## src/rtl/orb_win_pkg.sv

```systemverilog
// orb_win_pkg: shared defaults, FSM encoding and half-window helper for the
// ORB window controller.
package orb_win_pkg;

  localparam int IMG_W_DEF = 640;
  localparam int IMG_H_DEF = 480;
  localparam int WIN_DEF   = 31;

  // Distance from a window edge to its centre for the default window.
  localparam int HW = (WIN_DEF - 1) / 2;

  typedef enum logic [1:0] {
    ST_IDLE = 2'd0,
    ST_FILL = 2'd1,
    ST_RUN  = 2'd2,
    ST_DONE = 2'd3
  } state_t;

  // Half-window for an arbitrary (odd) window side.
  function automatic int half_win(input int win);
    return (win - 1) / 2;
  endfunction

endpackage

```

## src/rtl/orb_win_ctrl_cnt.sv

```systemverilog
// orb_raster_cnt: column/row raster counter pair. The registers hold the
// coordinate of the next expected pixel; i_clr forces the pixel being
// accepted to (0,0) so a start-of-frame pixel restarts the raster.
import orb_win_pkg::*;

module orb_raster_cnt #(
  parameter int IMG_W = IMG_W_DEF,
  parameter int IMG_H = IMG_H_DEF,
  parameter int CB    = 10,
  parameter int RB    = 9
) (
  input  logic          clk,
  input  logic          rst_n,
  input  logic          i_inc,
  input  logic          i_clr,
  output logic [CB-1:0] o_col,
  output logic [RB-1:0] o_row,
  output logic          o_col_wrap,
  output logic          o_last
);

  logic [CB-1:0] r_col;
  logic [RB-1:0] r_row;
  logic [CB-1:0] w_pix_col;
  logic [RB-1:0] w_pix_row;

  // Coordinate of the pixel presented this cycle and its wrap flags.
  always_comb begin
    w_pix_col  = i_clr ? {CB{1'b0}} : r_col;
    w_pix_row  = i_clr ? {RB{1'b0}} : r_row;
    o_col_wrap = (w_pix_col == CB'(IMG_W - 1));
    o_last     = o_col_wrap && (w_pix_row == RB'(IMG_H - 1));
  end

  // Advance past the accepted pixel, wrapping at row and frame ends.
  always_ff @(posedge clk) begin
    if (!rst_n) begin
      r_col <= {CB{1'b0}};
      r_row <= {RB{1'b0}};
    end else if (i_inc) begin
      if (o_col_wrap) begin
        r_col <= {CB{1'b0}};
        r_row <= o_last ? {RB{1'b0}} : (w_pix_row + RB'(1));
      end else begin
        r_col <= w_pix_col + CB'(1);
        r_row <= w_pix_row;
      end
    end else begin
      r_col <= r_col;
      r_row <= r_row;
    end
  end

  assign o_col = r_col;
  assign o_row = r_row;

endmodule

```

## src/rtl/orb_win_ctrl.sv

```systemverilog
// orb_win_ctrl: raster scheduler for the ORB row delay-line chain.
// Optional sticky protocol error output enabled by ORB_WIN_CTRL_ERR_EN.
import orb_win_pkg::*;

module orb_win_ctrl #(
  parameter int IMG_W = IMG_W_DEF,
  parameter int IMG_H = IMG_H_DEF,
  parameter int WIN   = WIN_DEF,
  parameter int CB    = 10,
  parameter int RB    = 9
) (
  input  logic          clk,
  input  logic          rst_n,
  input  logic          pix_vld,
  input  logic          sof,
  output logic          line_ena,
  output logic          win_vld,
  output logic [CB-1:0] ctr_col,
  output logic [RB-1:0] ctr_row,
  output logic          frame_done,
  output logic          busy
`ifdef ORB_WIN_CTRL_ERR_EN
  ,
  output logic          err
`endif
);

  localparam int L_HW = half_win(WIN);

  state_t        r_state;
  state_t        w_nxt;
  logic          w_acc;
  logic          w_win;
  logic [CB-1:0] w_cnt_col;
  logic [RB-1:0] w_cnt_row;
  logic [CB-1:0] w_pix_col;
  logic [RB-1:0] w_pix_row;
  logic          w_col_wrap;
  logic          w_last;
  logic          r_win_vld;
  logic [CB-1:0] r_ctr_col;
  logic [RB-1:0] r_ctr_row;
  logic          r_frame_done;
  logic          r_busy;

  orb_raster_cnt #(
    .IMG_W (IMG_W),
    .IMG_H (IMG_H),
    .CB    (CB),
    .RB    (RB)
  ) u_cnt (
    .clk        (clk),
    .rst_n      (rst_n),
    .i_inc      (w_acc),
    .i_clr      (sof),
    .o_col      (w_cnt_col),
    .o_row      (w_cnt_row),
    .o_col_wrap (w_col_wrap),
    .o_last     (w_last)
  );

  // Pixel acceptance, its coordinate and whether it completes a window.
  always_comb begin
    w_acc     = pix_vld & (sof | (r_state == ST_FILL) | (r_state == ST_RUN));
    w_pix_col = sof ? {CB{1'b0}} : w_cnt_col;
    w_pix_row = sof ? {RB{1'b0}} : w_cnt_row;
    w_win     = w_acc && (w_pix_col >= CB'(WIN - 1)) && (w_pix_row >= RB'(WIN - 1));
  end

  // Next-state: a start-of-frame pixel always restarts into FILL.
  always_comb begin
    w_nxt = r_state;
    if (w_acc) begin
      if (w_last) begin
        w_nxt = ST_DONE;
      end else if (w_col_wrap && (w_pix_row == RB'(WIN - 2))) begin
        w_nxt = ST_RUN;
      end else if (sof) begin
        w_nxt = ST_FILL;
      end else begin
        w_nxt = r_state;
      end
    end else if (r_state == ST_DONE) begin
      w_nxt = ST_IDLE;
    end else begin
      w_nxt = r_state;
    end
  end

  // FSM state register.
  always_ff @(posedge clk) begin
    if (!rst_n) begin
      r_state <= ST_IDLE;
    end else begin
      r_state <= w_nxt;
    end
  end

  // Registered window, frame-done and busy outputs; centre holds between windows.
  always_ff @(posedge clk) begin
    if (!rst_n) begin
      r_win_vld    <= 1'b0;
      r_ctr_col    <= {CB{1'b0}};
      r_ctr_row    <= {RB{1'b0}};
      r_frame_done <= 1'b0;
      r_busy       <= 1'b0;
    end else begin
      r_win_vld    <= w_win;
      r_frame_done <= (w_nxt == ST_DONE);
      r_busy       <= (w_nxt != ST_IDLE);
      if (w_win) begin
        r_ctr_col <= w_pix_col - CB'(L_HW);
        r_ctr_row <= w_pix_row - RB'(L_HW);
      end else begin
        r_ctr_col <= r_ctr_col;
        r_ctr_row <= r_ctr_row;
      end
    end
  end

  assign line_ena   = w_acc;
  assign win_vld    = r_win_vld;
  assign ctr_col    = r_ctr_col;
  assign ctr_row    = r_ctr_row;
  assign frame_done = r_frame_done;
  assign busy       = r_busy;

`ifdef ORB_WIN_CTRL_ERR_EN
  logic r_err;
  logic r_done_seen;
  logic w_err_set;

  // Protocol violations: resync mid-frame, or stray pixels after a completed frame.
  always_comb begin
    w_err_set = (pix_vld & sof & ((r_state == ST_FILL) | (r_state == ST_RUN)) &
                 ((w_cnt_col != {CB{1'b0}}) | (w_cnt_row != {RB{1'b0}}))) |
                (pix_vld & ~sof & (r_state == ST_IDLE) & r_done_seen);
  end

  // Sticky error flag and record of a completed frame.
  always_ff @(posedge clk) begin
    if (!rst_n) begin
      r_err       <= 1'b0;
      r_done_seen <= 1'b0;
    end else begin
      r_err       <= r_err | w_err_set;
      r_done_seen <= r_done_seen | (w_nxt == ST_DONE);
    end
  end

  assign err = r_err;
`endif

endmodule
```

## config.mk

```make
export PLATFORM = asap7
export DESIGN_NAME = orb_win_ctrl
export DESIGN_NICKNAME = d
export VERILOG_FILES = /design/src/rtl/orb_win_pkg.sv /design/src/rtl/orb_win_ctrl_cnt.sv /design/src/rtl/orb_win_ctrl.sv
export SDC_FILE = /design/constraint.sdc
export NUM_CORES = 1
export LEC_CHECK = 0
export BUFFER_PORTS_ARGS = -buffer_cell BUFx2_ASAP7_75t_R
export CORE_MARGIN = 1.2
export CORE_UTILIZATION = 50
export CORNER = TC
export DETAILED_ROUTE_END_ITERATION = 10
export PLACE_DENSITY = 0.76
export SYNTH_ARGS = -nofsm -noshare
export SYNTH_HDL_FRONTEND = slang
export SYNTH_HIERARCHICAL = 1
export SYNTH_MINIMUM_KEEP_SIZE = 0
export SYNTH_SLANG_ARGS = --single-unit
```

## constraint.sdc

```tcl
# times in ps, capacitances in fF
create_clock -name clk -period 825 [get_ports clk]
set_input_delay 165 -clock clk [delete_from_list [all_inputs] [get_ports clk]]
set_output_delay 165 -clock clk [all_outputs]
set_load 1 [all_outputs]
```

## After elaboration in Yosys (flattened, before gate mapping)

Index checks and enable logic that the tools add are counted.

| cells by class | value |
|---|---|
| $add $sub $neg | 4 |
| magnitude comparators | 2 |
| eq/ne operators | 7 |
| mux-type cells | 10 |
| bitwise gates (word level) | 3 |
| reductions and logical operators | 5 |

Operator list:

| cell | count |
|---|---|
| two-way mux 9 bit | 3 |
| two-way mux 10 bit | 2 |
| adder 10 x 1 -> 10 bit (second input constant) | 1 |
| == test 10 bit (second input constant) | 1 |
| >= comparator 10 x 5 -> 1 bit (second input constant) | 1 |
| two-way mux 2 bit | 5 |
| subtractor 10 x 4 -> 10 bit (second input constant) | 1 |
| adder 9 x 1 -> 9 bit (second input constant) | 1 |
| == test 9 x 5 -> 1 bit (second input constant) | 1 |
| == test 9 bit (second input constant) | 1 |
| >= comparator 9 x 5 -> 1 bit (second input constant) | 1 |
| subtractor 9 x 4 -> 9 bit (second input constant) | 1 |
| == test 2 bit (second input constant) | 3 |
| logical AND 1 bit | 4 |
| == test 2 x 1 -> 1 bit (second input constant) | 1 |
| OR 1 bit | 2 |
| nonzero test 2 bit | 1 |
| bitwise AND 1 bit | 1 |

| word-level totals | value |
|---|---|
| bits in registers | 43 |
| word-level logic and storage cells | 39 |

## Longest topological paths before layout

Gate-level depths: netlist (run 1).

| depth | value |
|---|---|
| word-level depth | 7 |
| depth in mapped cells | 9 |
| depth with buffers taken out | 8 |

## Modules after synthesis

The synthesis (run 1) kept the hierarchy.

Modules (own cells, without submodules):

| module | times used | cells each | area an instance (sq um) |
|---|---|---|---|
| orb_win_ctrl | 1 | 176 | 21.068 |
| orb_raster_cnt | 1 | 151 | 17.729 |

## Worst setup path after synthesis (run 1)

OpenSTA, ideal clock, no wires.

| timing path | value |
|---|---|
| kind | input port to flip-flop |
| start point | input sof |
| end point | register r_frame_done (netlist: frame_done) |
| setup time | 20.3 ps |
| data arrival time | 425.5 ps |
| required time | 804.7 ps |
| path slack | 379.2 ps |
| stages | 9 |
| cells stage by stage | BUFx6f OR4x1 OR3x2 OR4x1 INVx1 AO21x1 AO21x1 AO32x1 AND3x1 |

RTL lines:

| element | line | text |
|---|---|---|
| start: declaration | orb_win_ctrl.sv:15 | `input logic sof,` |
| two-way mux 10 bit / two-way mux 9 bit (equally long branches) | orb_win_ctrl_cnt.sv:29, orb_win_ctrl_cnt.sv:30 |  |
| == test 10 bit / == test 9 bit (equally long branches) | orb_win_ctrl_cnt.sv:31, orb_win_ctrl_cnt.sv:32 |  |
| logical AND 1 bit * | orb_win_ctrl_cnt.sv:32 | `o_last = o_col_wrap && (w_pix_row == RB'(IMG_H - 1));` |
| net w_last | orb_win_ctrl.sv:39 | `logic w_last;` |
| two-way mux 2 bit * | orb_win_ctrl.sv:74 | `if (w_last) begin` |
| two-way mux 2 bit * | orb_win_ctrl.sv:73 | `if (w_acc) begin` |
| == test 2 bit * | orb_win_ctrl.sv:109 | `r_frame_done <= (w_nxt == ST_DONE);` |
| end signal: assignment | orb_win_ctrl.sv:109 |  |
| end: declaration | orb_win_ctrl.sv:43 | `logic r_frame_done;` |

Mark *: on every way through the listed nets, which the timed path passes. The rest lies on a longest branch.
A chain may end at the register's enable or synchronous reset.

## Worst setup path in the final report (run 1)

| timing path | value |
|---|---|
| start point | input sof |
| end point | output line_ena |

| between the ends | value |
|---|---|
| word-level cells in the longest chain between the ends | 3 |

RTL lines:

| element | line | text |
|---|---|---|
| OR 1 bit (2 in series) | orb_win_ctrl.sv:64 | `w_acc = pix_vld & (sof \| (r_state == ST_FILL) \| (r_state == ST_RUN));` |
| bitwise AND 1 bit | orb_win_ctrl.sv:64 |  |
| end: declaration | orb_win_ctrl.sv:16 | `output logic line_ena,` |

Every way passes these cells.

==> flow_summary.toml, run 1 <==
[setup_path]
end_of_the_worst_register_to_register_path = "u_cnt/o_col[8]$_SDFFE_PN0P_"
critPathKind = "in -> out"
critical_path.startpoint_type = "input pin"
regToRegStartpoint = "r_state[0]$_SDFF_PN0_"
worstPathRequired_ps = 660
crit_fanout = 32
cpMaxStageDelayCell = "INVx1"
worstRegToRegCells = 8
reg_to_reg_setup_timing_slack_ps = 386
critical_path.top_delay_family = "buffers and inverters"
cp_data_arrival_time_ps = 378
critical_path.n_buffers_inverters = 3
crit_path_cell_trace = "BUFx2 -> OAI21x1 -> INVx1 -> BUFx2"
critical_path.most_common_cell = "BUFx2"
cp.depth = 4
critPathCaptureType = "output pin"
setup_crit_end = "line_ena"
beginning_of_the_critical_path = "sof"
cp_slowest_stage_delay_ps = 77

[route]
drt-m2-wl_um = 268
initialDrtViolationCount = 72
count_of_vias_placed_by_the_detailed_router = 2776
average_routed_wire_per_standard_cell_um = 1.62
drt_drc_violations_left = 0
m3WireLength_um = 322
ant_nets = 0
vias_per_cell = 6.77
drt_wl_total_um = 666
dr.pass1.iters = 6
detailroute.wirelength.m4_um = 63

[sta]
max-slew-margin-rel = 0.481
finalMaxSlewViolations = 0
worst-slew-pin-transition_ps = 166
grt_setup_unrepaired = "no"
fmaxAchievable_mhz = 1840
finalHoldWorstSlack_ps = 63.2
report.final.setup_viol = 0
timing.final.hold_violations = 0
fin_skew_ps = 5.34
timing.final.crit_share = 0.659
tns_ps = 0
period_needed_ps = 543

[clocking]
tritoncts = "built"
clock_latency_ps = 55
postCtsHoldBufs = 0
clock_path_buffers = 2
cts_setup_buffers = 0
cts_sinks = 43
clockRootBuffer = "BUFx2"
clock_pin_slew_on_the_worst_setup_and_hold_paths_ps = 38
h-tree-depth = 2
post_cts.resized_instances = 0
cts_buffers = 5

[yosys]
synth_fp_nets = 331
synthesis.yosys.warnings = 33
syn_area_um2 = 38.8
yosysSeqAreaShare = 0.323
syn_inst = 327
post_synthesis_area_per_instance_um2 = 0.119
synth.top_cells.by_area = "DFFHQNx1, INVx1, NAND2x1"
netlist.top_cell.by_area = "DFFHQNx1"
synth_cell_type_count = 32
async_flop_share = 0
synth.top_cell.area_share = 0.323
yosys_register_bits = 43
postSynth.topFlopCell = "DFFHQNx1"

[floorplanning]
die-area_um2 = 126
placementRows = 32
coreArea_um2 = 75.6
start_util = 0.513
pin_count = 27
dieWidth_um = 11.2
die_h_um = 11.2

[worst_hold_path]
worst_hold_path.num_cells = 2
worst_hold_path_type = "reg -> reg"

[cells_and_area]
layout_common_cells = "INVx1, DFFHQNx1, BUFx2"
final_common_cell = "INVx1"
drive_above_1_share = 0.301
antenna-diode-count = 0
finish.instance_area_um2 = 41.7
final_core_util = 0.552
area_growth_syn_to_layout_pct = 7.52
num-nets-final = 349

[pwr]
leakage_nw = 40.6
report.power.total_mw = 0.0996
power.ir.vdd_worst_v = 0.000687
power_per_cell_area_mw_per_mm2 = 2390

[global_routing]
grt_usage = 0.0648
grt_start_max_net_pins = 40
vias_in_the_first_global_route = 2480
global_route_wire_length_before_repair_mm = 1.08
overflow = 0

[placement]
routabilityCongestion = 0.540
place_hpwl_um = 467
port-buffer-count = 26
placement_stage_cell_area_um2 = 41.0

[job]
cap_violations = 0

[status]
status = "finished clean"
==> Yosys cell counts (2+ instances only) <==
| cell | instances |
|---|---|
| OA211x2 | 11 |
| AO32x1 | 3 |
| OR5x1 | 5 |
| OR3x1 | 17 |
| NOR3x1 | 2 |
| AOI21x1 | 6 |
| AO22x1 | 2 |
| AO21x1 | 15 |
| AOI211x1 | 2 |
| OR4x1 | 11 |
| OAI22x1 | 3 |
| DFFHQNx1 | 43 |
| AND5x1 | 4 |
| AND2x2 | 14 |
| AND4x1 | 10 |
| XNOR2x2 | 10 |
| BUFx6f | 3 |
| BUFx2 | 10 |
| OA21x2 | 19 |
| INVx1 | 55 |
| NOR2x1 | 12 |
| OAI21x1 | 8 |
| NAND2x1 | 26 |
| AND3x2 | 4 |
| XOR2x2 | 5 |
| OR2x2 | 5 |
| AND3x1 | 17 |
==> how the worst min path moves through the flow <==
stage | end | startpoint
floorplan | ctr_col[4]$_SDFFE_PN0P_ | ctr_col[4]$_SDFFE_PN0P_
finish | ctr_row[7]$_SDFFE_PN0P_ | ctr_row[7]$_SDFFE_PN0P_
CTS | ctr_row[7]$_SDFFE_PN0P_ | ctr_row[7]$_SDFFE_PN0P_
detailed placement | ctr_col[5]$_SDFFE_PN0P_ | ctr_col[5]$_SDFFE_PN0P_
global placement | ctr_row[7]$_SDFFE_PN0P_ | ctr_row[7]$_SDFFE_PN0P_
global route | ctr_col[5]$_SDFFE_PN0P_ | ctr_col[5]$_SDFFE_PN0P_
==> through the flow <==
step           setup slack [ps]  std cells
6_report                    282        410
5_1_grt                     279        410
4_1_cts                     290        410
3_5_place_dp                260        402
3_3_place_gp                267        402
2_1_floorplan               379        327
==> state kept, by name (all words and copies together), names as in the netlist <==
register and count:
frame_done 1, r_state 2, ctr_col 10, u_cnt/o_col 10
win_vld 1, busy 1, u_cnt/o_row 9, ctr_row 9
==> cell type report <==
class	count	area [um^2]
Clock buffer	8	0.671
Inverter	55	2.41
Multi-Input combinational cell	214	22.3
Tap cell	64	1.87
Sequential cell	43	12.5
Timing Repair Buffer	26	1.90
Fill cell	426	33.9
==> where the power goes <==
part           total, mW  switching (mW)  internal [mW]
logic            0.00655         0.00469        0.00183
clock network     0.0312          0.0194         0.0118
registers         0.0619        0.000403         0.0615
==> cells by family after synthesis <==
group	after synthesis	synth area share
compound gates	71	0.205
xor+xnor	15	0.0620
flops	43	0.323
simple gates	128	0.309
buf+inv	70	0.101
==> layer usage <==
layer,track usage,part of all wire,vias to the layer above
M7,0,0,-
M6,0,0,0
M5,0.0160,0.018,0
M4,0.0183,0.095,14
M3,0.130,0.48,152
M2,0.149,0.40,1457
M1,-,-,1153
==> worst register-to-register path: stages, from the launching register on <==
cell and delay, ps:
DFFHQNx1 72, XOR2x2 42, OAI21x1 12, INVx1 77, INVx1 73, OR5x1 65
OR3x1 34, XOR2x2 34, AND2x2 19
Power figures use the tool's default switching activity.
==> run 2: changes to the inputs <==
--- a/config.mk
+++ b/config.mk
@@ -10,7 +10,7 @@
 export CORE_UTILIZATION = 50
 export CORNER = TC
 export DETAILED_ROUTE_END_ITERATION = 10
-export PLACE_DENSITY = 0.76
+export PLACE_DENSITY = 0.78
 export SYNTH_ARGS = -nofsm -noshare
 export SYNTH_HDL_FRONTEND = slang
 export SYNTH_HIERARCHICAL = 1
==> constraint.sdc (replaced) <==
# times in ps, capacitances in fF
create_clock -name clk -period 449 [get_ports clk]
set_input_delay 89.8 -clock clk [delete_from_list [all_inputs] [get_ports clk]]
set_output_delay 89.8 -clock clk [all_outputs]
set_load 1 [all_outputs]
==> flow_summary.toml, run 2 (synthesis gave the netlist of run 1 again) <==
[status]
status = "finished clean"

[floorplanning]
start_util = 0.513
die-area_um2 = 126
die_h_um = 11.2
pin_count = 27
coreArea_um2 = 75.6
placementRows = 32
dieWidth_um = 11.2

[pwr]
power_per_cell_area_mw_per_mm2 = 4270
p_int_mw = 0.133
power.switching_mw = 0.0472
power.clock.fraction = 0.295
seqPwrFrac = 0.632
power.ir.vdd_worst_v = 0.00164
power_switching_share = 0.263
combinationalPowerShare = 0.073
leakage_nw = 41.0

[sta]
report.final.setup_viol = 0
timing.final.hold_violations = 0
fmaxAchievable_mhz = 2740
fin_skew_ps = 5.34
timing.final.ws_setup_ps = 83.4
max-slew-margin-rel = 0.487
finalMaxSlewViolations = 0
tns_ps = 0
grt_setup_unrepaired = "no"
timing.final.crit_share = 0.814
period_needed_ps = 366
worst-slew-pin-transition_ps = 164

[global_routing]
grt_usage = 0.0664
vias_in_the_first_global_route = 2597
overflow = 0
grt_util_m2 = 0.154
grt.m3_usage = 0.135
grt_busiest_layer = "M2"
global_route_wire_length_before_repair_mm = 1.12
global_route.usage.m4 = 0.0183
grt_start_max_net_pins = 40

[route]
drt_drc_violations_left = 0
average_routed_wire_per_standard_cell_um = 1.60
m3WireLength_um = 327
ant_nets = 0
dr.pass1.iters = 2
drt-m2-wl_um = 262
vias_per_cell = 6.81
initialDrtViolationCount = 79
count_of_vias_placed_by_the_detailed_router = 2827
drt_wl_total_um = 662
detailroute.wirelength.m4_um = 61

[placement]
routabilityCongestion = 0.567
placement_stage_cell_area_um2 = 41.5
placement.setup.worst_slack_ps = 46.0
port-buffer-count = 26
place_hpwl_um = 483

[clocking]
post_cts.resized_instances = 0
clock_latency_ps = 55
clock_pin_slew_on_the_worst_setup_and_hold_paths_ps = 40
clockRootBuffer = "BUFx2"
tritoncts = "built"
postCtsHoldBufs = 0
cts_setup_buffers = 0
h-tree-depth = 2
cts_buffers = 5
clock_path_buffers = 2
cts_sinks = 43

[setup_path]
beginning_of_the_critical_path = "r_state[0]$_SDFF_PN0_"
worstPathRequired_ps = 359
cp_data_arrival_time_ps = 276
critPathCaptureType = "output pin"
regToRegStartpoint = "u_cnt/o_col[0]$_SDFFE_PN0P_"
critPathKind = "reg -> out"
cpMaxStageDelayCell = "DFFHQNx1"
cp_slowest_stage_delay_ps = 73
crit_fanout = 19
crit_path_cell_trace = "XOR2x2 -> OAI21x1 -> INVx1 -> BUFx3 -> BUFx2"
worstRegToRegCells = 8
critical_path.startpoint_type = "register"

[cells_and_area]
final_common_cell = "INVx1"
num-nets-final = 354
area_growth_syn_to_layout_pct = 8.42
finish.instance_area_um2 = 42.1
antenna-diode-count = 0
final_core_util = 0.557
drive_above_1_share = 0.311
layout_common_cells = "INVx1, DFFHQNx1, BUFx2"

[worst_hold_path]
hp-start = "ctr_row[5]$_SDFFE_PN0P_"
worst_hold_path_type = "reg -> reg"
worst_hold_path.num_cells = 2

[job]
cap_violations = 0
==> run 2: cell types whose count changed in the layout (fill, tap and decap cells not counted) <==
cell	delta
BUFx3	+5
BUFx4f	-2
INVx3	+2
==> run 2: worst paths after layout <==
path / endpoint / slack, ps
setup / recovery: line_ena / 83
setup reg to reg: frame_done$_SDFF_PN0_ / 89
hold / removal: ctr_row[5]$_SDFFE_PN0P_ / 63
hold reg to reg: ctr_row[5]$_SDFFE_PN0P_ / 63
==> run 2: power groups by stage <==
stage                     logic (mW)  registers (mW)  clock network, mW
after floorplan               0.0110           0.119                  0
after global placement        0.0131           0.119                  0
after detailed placement      0.0131           0.119                  0
after CTS                     0.0132           0.114             0.0541
after global routing          0.0139           0.114             0.0574
final                         0.0132           0.114             0.0530
==> run 2: final cells by class <==
class	instances	area [um^2]
Clock buffer	6	0.437
Clock inverter	2	0.146
Tap cell	64	1.87
Timing Repair Buffer	31	2.33
Fill cell	419	33.5
Multi-Input combinational cell	214	22.3
Sequential cell	43	12.5
Inverter	55	2.41
==> run 2: critical path: cells and delay by family, from the launching register on <==
| family | cells | cell delay, ps |
|---|---|---|
| buffers and inverters | 3 | 89 |
| XOR/XNOR | 1 | 41 |
| flip-flops | 1 | 73 |
| AO/OA/AOI/OAI | 1 | 13 |
==> run 2: stage by stage <==
| step | hold WS, ps | instances | total power, mW |
|---|---|---|---|
| 2_1_floorplan | 63.6 | 327 | 0.130 |
| 6_report | 63.3 | 415 | 0.180 |
| 4_1_cts | 64.0 | 415 | 0.181 |
| 3_5_place_dp | 65.4 | 407 | 0.132 |
| 3_3_place_gp | 65.2 | 407 | 0.132 |
| 5_1_grt | 66.8 | 415 | 0.185 |
==> run 2: metal layers <==
layer,vias up,part of all wire
M4,23,0.092
M2,1485,0.40
M6,0,0
M1,1163,-
M5,0,0.015
M3,156,0.49
M7,-,0
==> run 3: changes to the inputs <==
==> constraint.sdc (replaced) <==
# times in ps, capacitances in fF
create_clock -name clk -period 300 [get_ports clk]
set_input_delay 60 -clock clk [delete_from_list [all_inputs] [get_ports clk]]
set_output_delay 60 -clock clk [all_outputs]
set_load 1 [all_outputs]
==> flow_summary.toml, run 3 (synthesis gave the netlist of run 1 again) <==
[clocking]
clockRootBuffer = "BUFx2"
cts_buffers = 5
tritoncts = "built"
clock_path_buffers = 2
clock_latency_ps = 57
clock_pin_slew_on_the_worst_setup_and_hold_paths_ps = 43
postCtsHoldBufs = 0
cts_sinks = 43
h-tree-depth = 2

[sta]
timing.final.hold_violations = 0
timing.final.ws_setup_ps = -1.92
grt_setup_unrepaired = "yes"
worst-slew-pin-transition_ps = 81.4
report.final.setup_viol = 1
timing.final.crit_share = 1.01
max-slew-margin-rel = 0.746
period_needed_ps = 302
fin_skew_ps = 7.19
finalMaxSlewViolations = 0
fmaxAchievable_mhz = 3310

[setup_path]
cp_data_arrival_time_ps = 347
regToRegStartpoint = "u_cnt/o_col[1]$_SDFFE_PN0P_"
worstRegToRegCells = 8
crit_fanout = 3
critPathCaptureType = "register"
critical_path.startpoint_type = "register"
critPathKind = "reg -> reg"
end_of_the_worst_register_to_register_path = "frame_done$_SDFF_PN0_"
reg_to_reg_setup_timing_slack_ps = -2
worstPathRequired_ps = 346
beginning_of_the_critical_path = "u_cnt/o_col[1]$_SDFFE_PN0P_"
setup_crit_end = "frame_done$_SDFF_PN0_"

[pwr]
leakage_nw = 53.1
power_per_cell_area_mw_per_mm2 = 5760
power.ir.vdd_worst_v = 0.00164
report.power.total_mw = 0.275

[floorplanning]
pin_count = 27
placementRows = 32
die-area_um2 = 126
coreArea_um2 = 75.6
start_util = 0.513
dieWidth_um = 11.2
die_h_um = 11.2

[route]
drt_wl_total_um = 757
count_of_vias_placed_by_the_detailed_router = 3068
initialDrtViolationCount = 107
vias_per_cell = 6.49
ant_nets = 0
drt_drc_violations_left = 0
dr.pass1.iters = 4
average_routed_wire_per_standard_cell_um = 1.60

[cells_and_area]
multi_input_comb_area_um2 = 22.7
num-nets-final = 412
drive_above_1_share = 0.421
area_growth_syn_to_layout_pct = 23.3
finish.instance_area_um2 = 47.8
num-fill-cells = 411
layout_common_cells = "BUFx3, INVx1, DFFHQNx1"
finish.cell_count_without_fillers = 473
antenna-diode-count = 0
final_common_cell = "BUFx3"
final_core_util = 0.633
seq_area_um2 = 12.5

[placement]
routabilityCongestion = 0.567
placement_stage_cell_area_um2 = 46.3
port-buffer-count = 26
place_hpwl_um = 571
placedCellCount = 457
placement.setup.worst_slack_ps = -34.6

[global_routing]
overflow = 0
global_route_wire_length_before_repair_mm = 1.25
vias_in_the_first_global_route = 2789
grt_start_max_net_pins = 22
grt_usage = 0.0757

[status]
failing_checks = "negative setup slack"
status = "complete, but fails checks"

[worst_hold_path]
worst_hold_path_type = "in -> reg"
hp-start = "rst_n"

[job]
cap_violations = 0
## run 3: cell count changes in the layout (fill, tap and decap cells not counted)
cell    before  now
INVx2        0    3
BUFx6f       0    5
INVx1       55   52
AND5x1       4    2
BUFx3        5   58
AND5x2       0    2
## run 3: how the worst min path moves through the flow
stage	end	slack [ps]	cells after the start
3_5_place_dp	ctr_row[6]$_SDFFE_PN0P_	65	2
4_1_cts	ctr_col[5]$_SDFFE_PN0P_	41	2
3_3_place_gp	ctr_row[6]$_SDFFE_PN0P_	65	2
2_1_floorplan	ctr_col[4]$_SDFFE_PN0P_	64	2
6_report	ctr_col[4]$_SDFFE_PN0P_	41	2
5_1_grt	ctr_col[4]$_SDFFE_PN0P_	41	2
## run 3: layout make-up
| class | instances | area share |
|---|---|---|
| Clock buffer | 6 | 0.00915 |
| Clock inverter | 2 | 0.00305 |
| Inverter | 55 | 0.0512 |
| Multi-Input combinational cell | 214 | 0.474 |
| Sequential cell | 43 | 0.262 |
| Tap cell | 64 | 0.0390 |
| Timing Repair Buffer | 89 | 0.161 |
## run 3: routing by layer
| metal | global-route usage | up-vias | part of all wire | routed length (um) |
|---|---|---|---|---|
| M1 | - | 1279 | - | - |
| M2 | 0.173 | 1630 | 0.40 | 300 |
| M3 | 0.157 | 143 | 0.50 | 376 |
| M4 | 0.0183 | 16 | 0.087 | 66 |
| M5 | 0.0173 | 0 | 0.018 | 14 |
| M6 | 0 | 0 | 0 | 0 |
| M7 | 0 | - | 0 | 0 |
## run 3: critical path, stage by stage, from the launching register on
cell and delay, ps:
DFFHQNx1 63, OR3x1 39, BUFx3 25, NOR3x1 17, AND2x2 27, AND5x2 42, AO21x1 19, AO32x1 31
AND3x1 27
## run 3: power by group
part / leakage [nW] / switching, mW / internal, mW / total, mW
sequential: 9.41 / 0.000413 / 0.169 / 0.169
clock: 0.563 / 0.0573 / 0.0231 / 0.0804
combinational: 43.1 / 0.0153 / 0.0102 / 0.0256
## run 3: repair_timing
action / in CTS / in global routing
endpoints found under the setup margin: 4 / 4
gates resized for setup: 2 / 2
pin swaps: 6 / 4
setup buffers: 6 / 2
## run 3: per-stage QoR
step                      hold WS (ps)  setup TNS [ps]
after floorplan                   63.6            -122
after global placement            65.2            -118
after detailed placement          65.1            -138
after CTS                         41.2               0
after global routing              40.9           -13.9
final                             41.1           -1.92
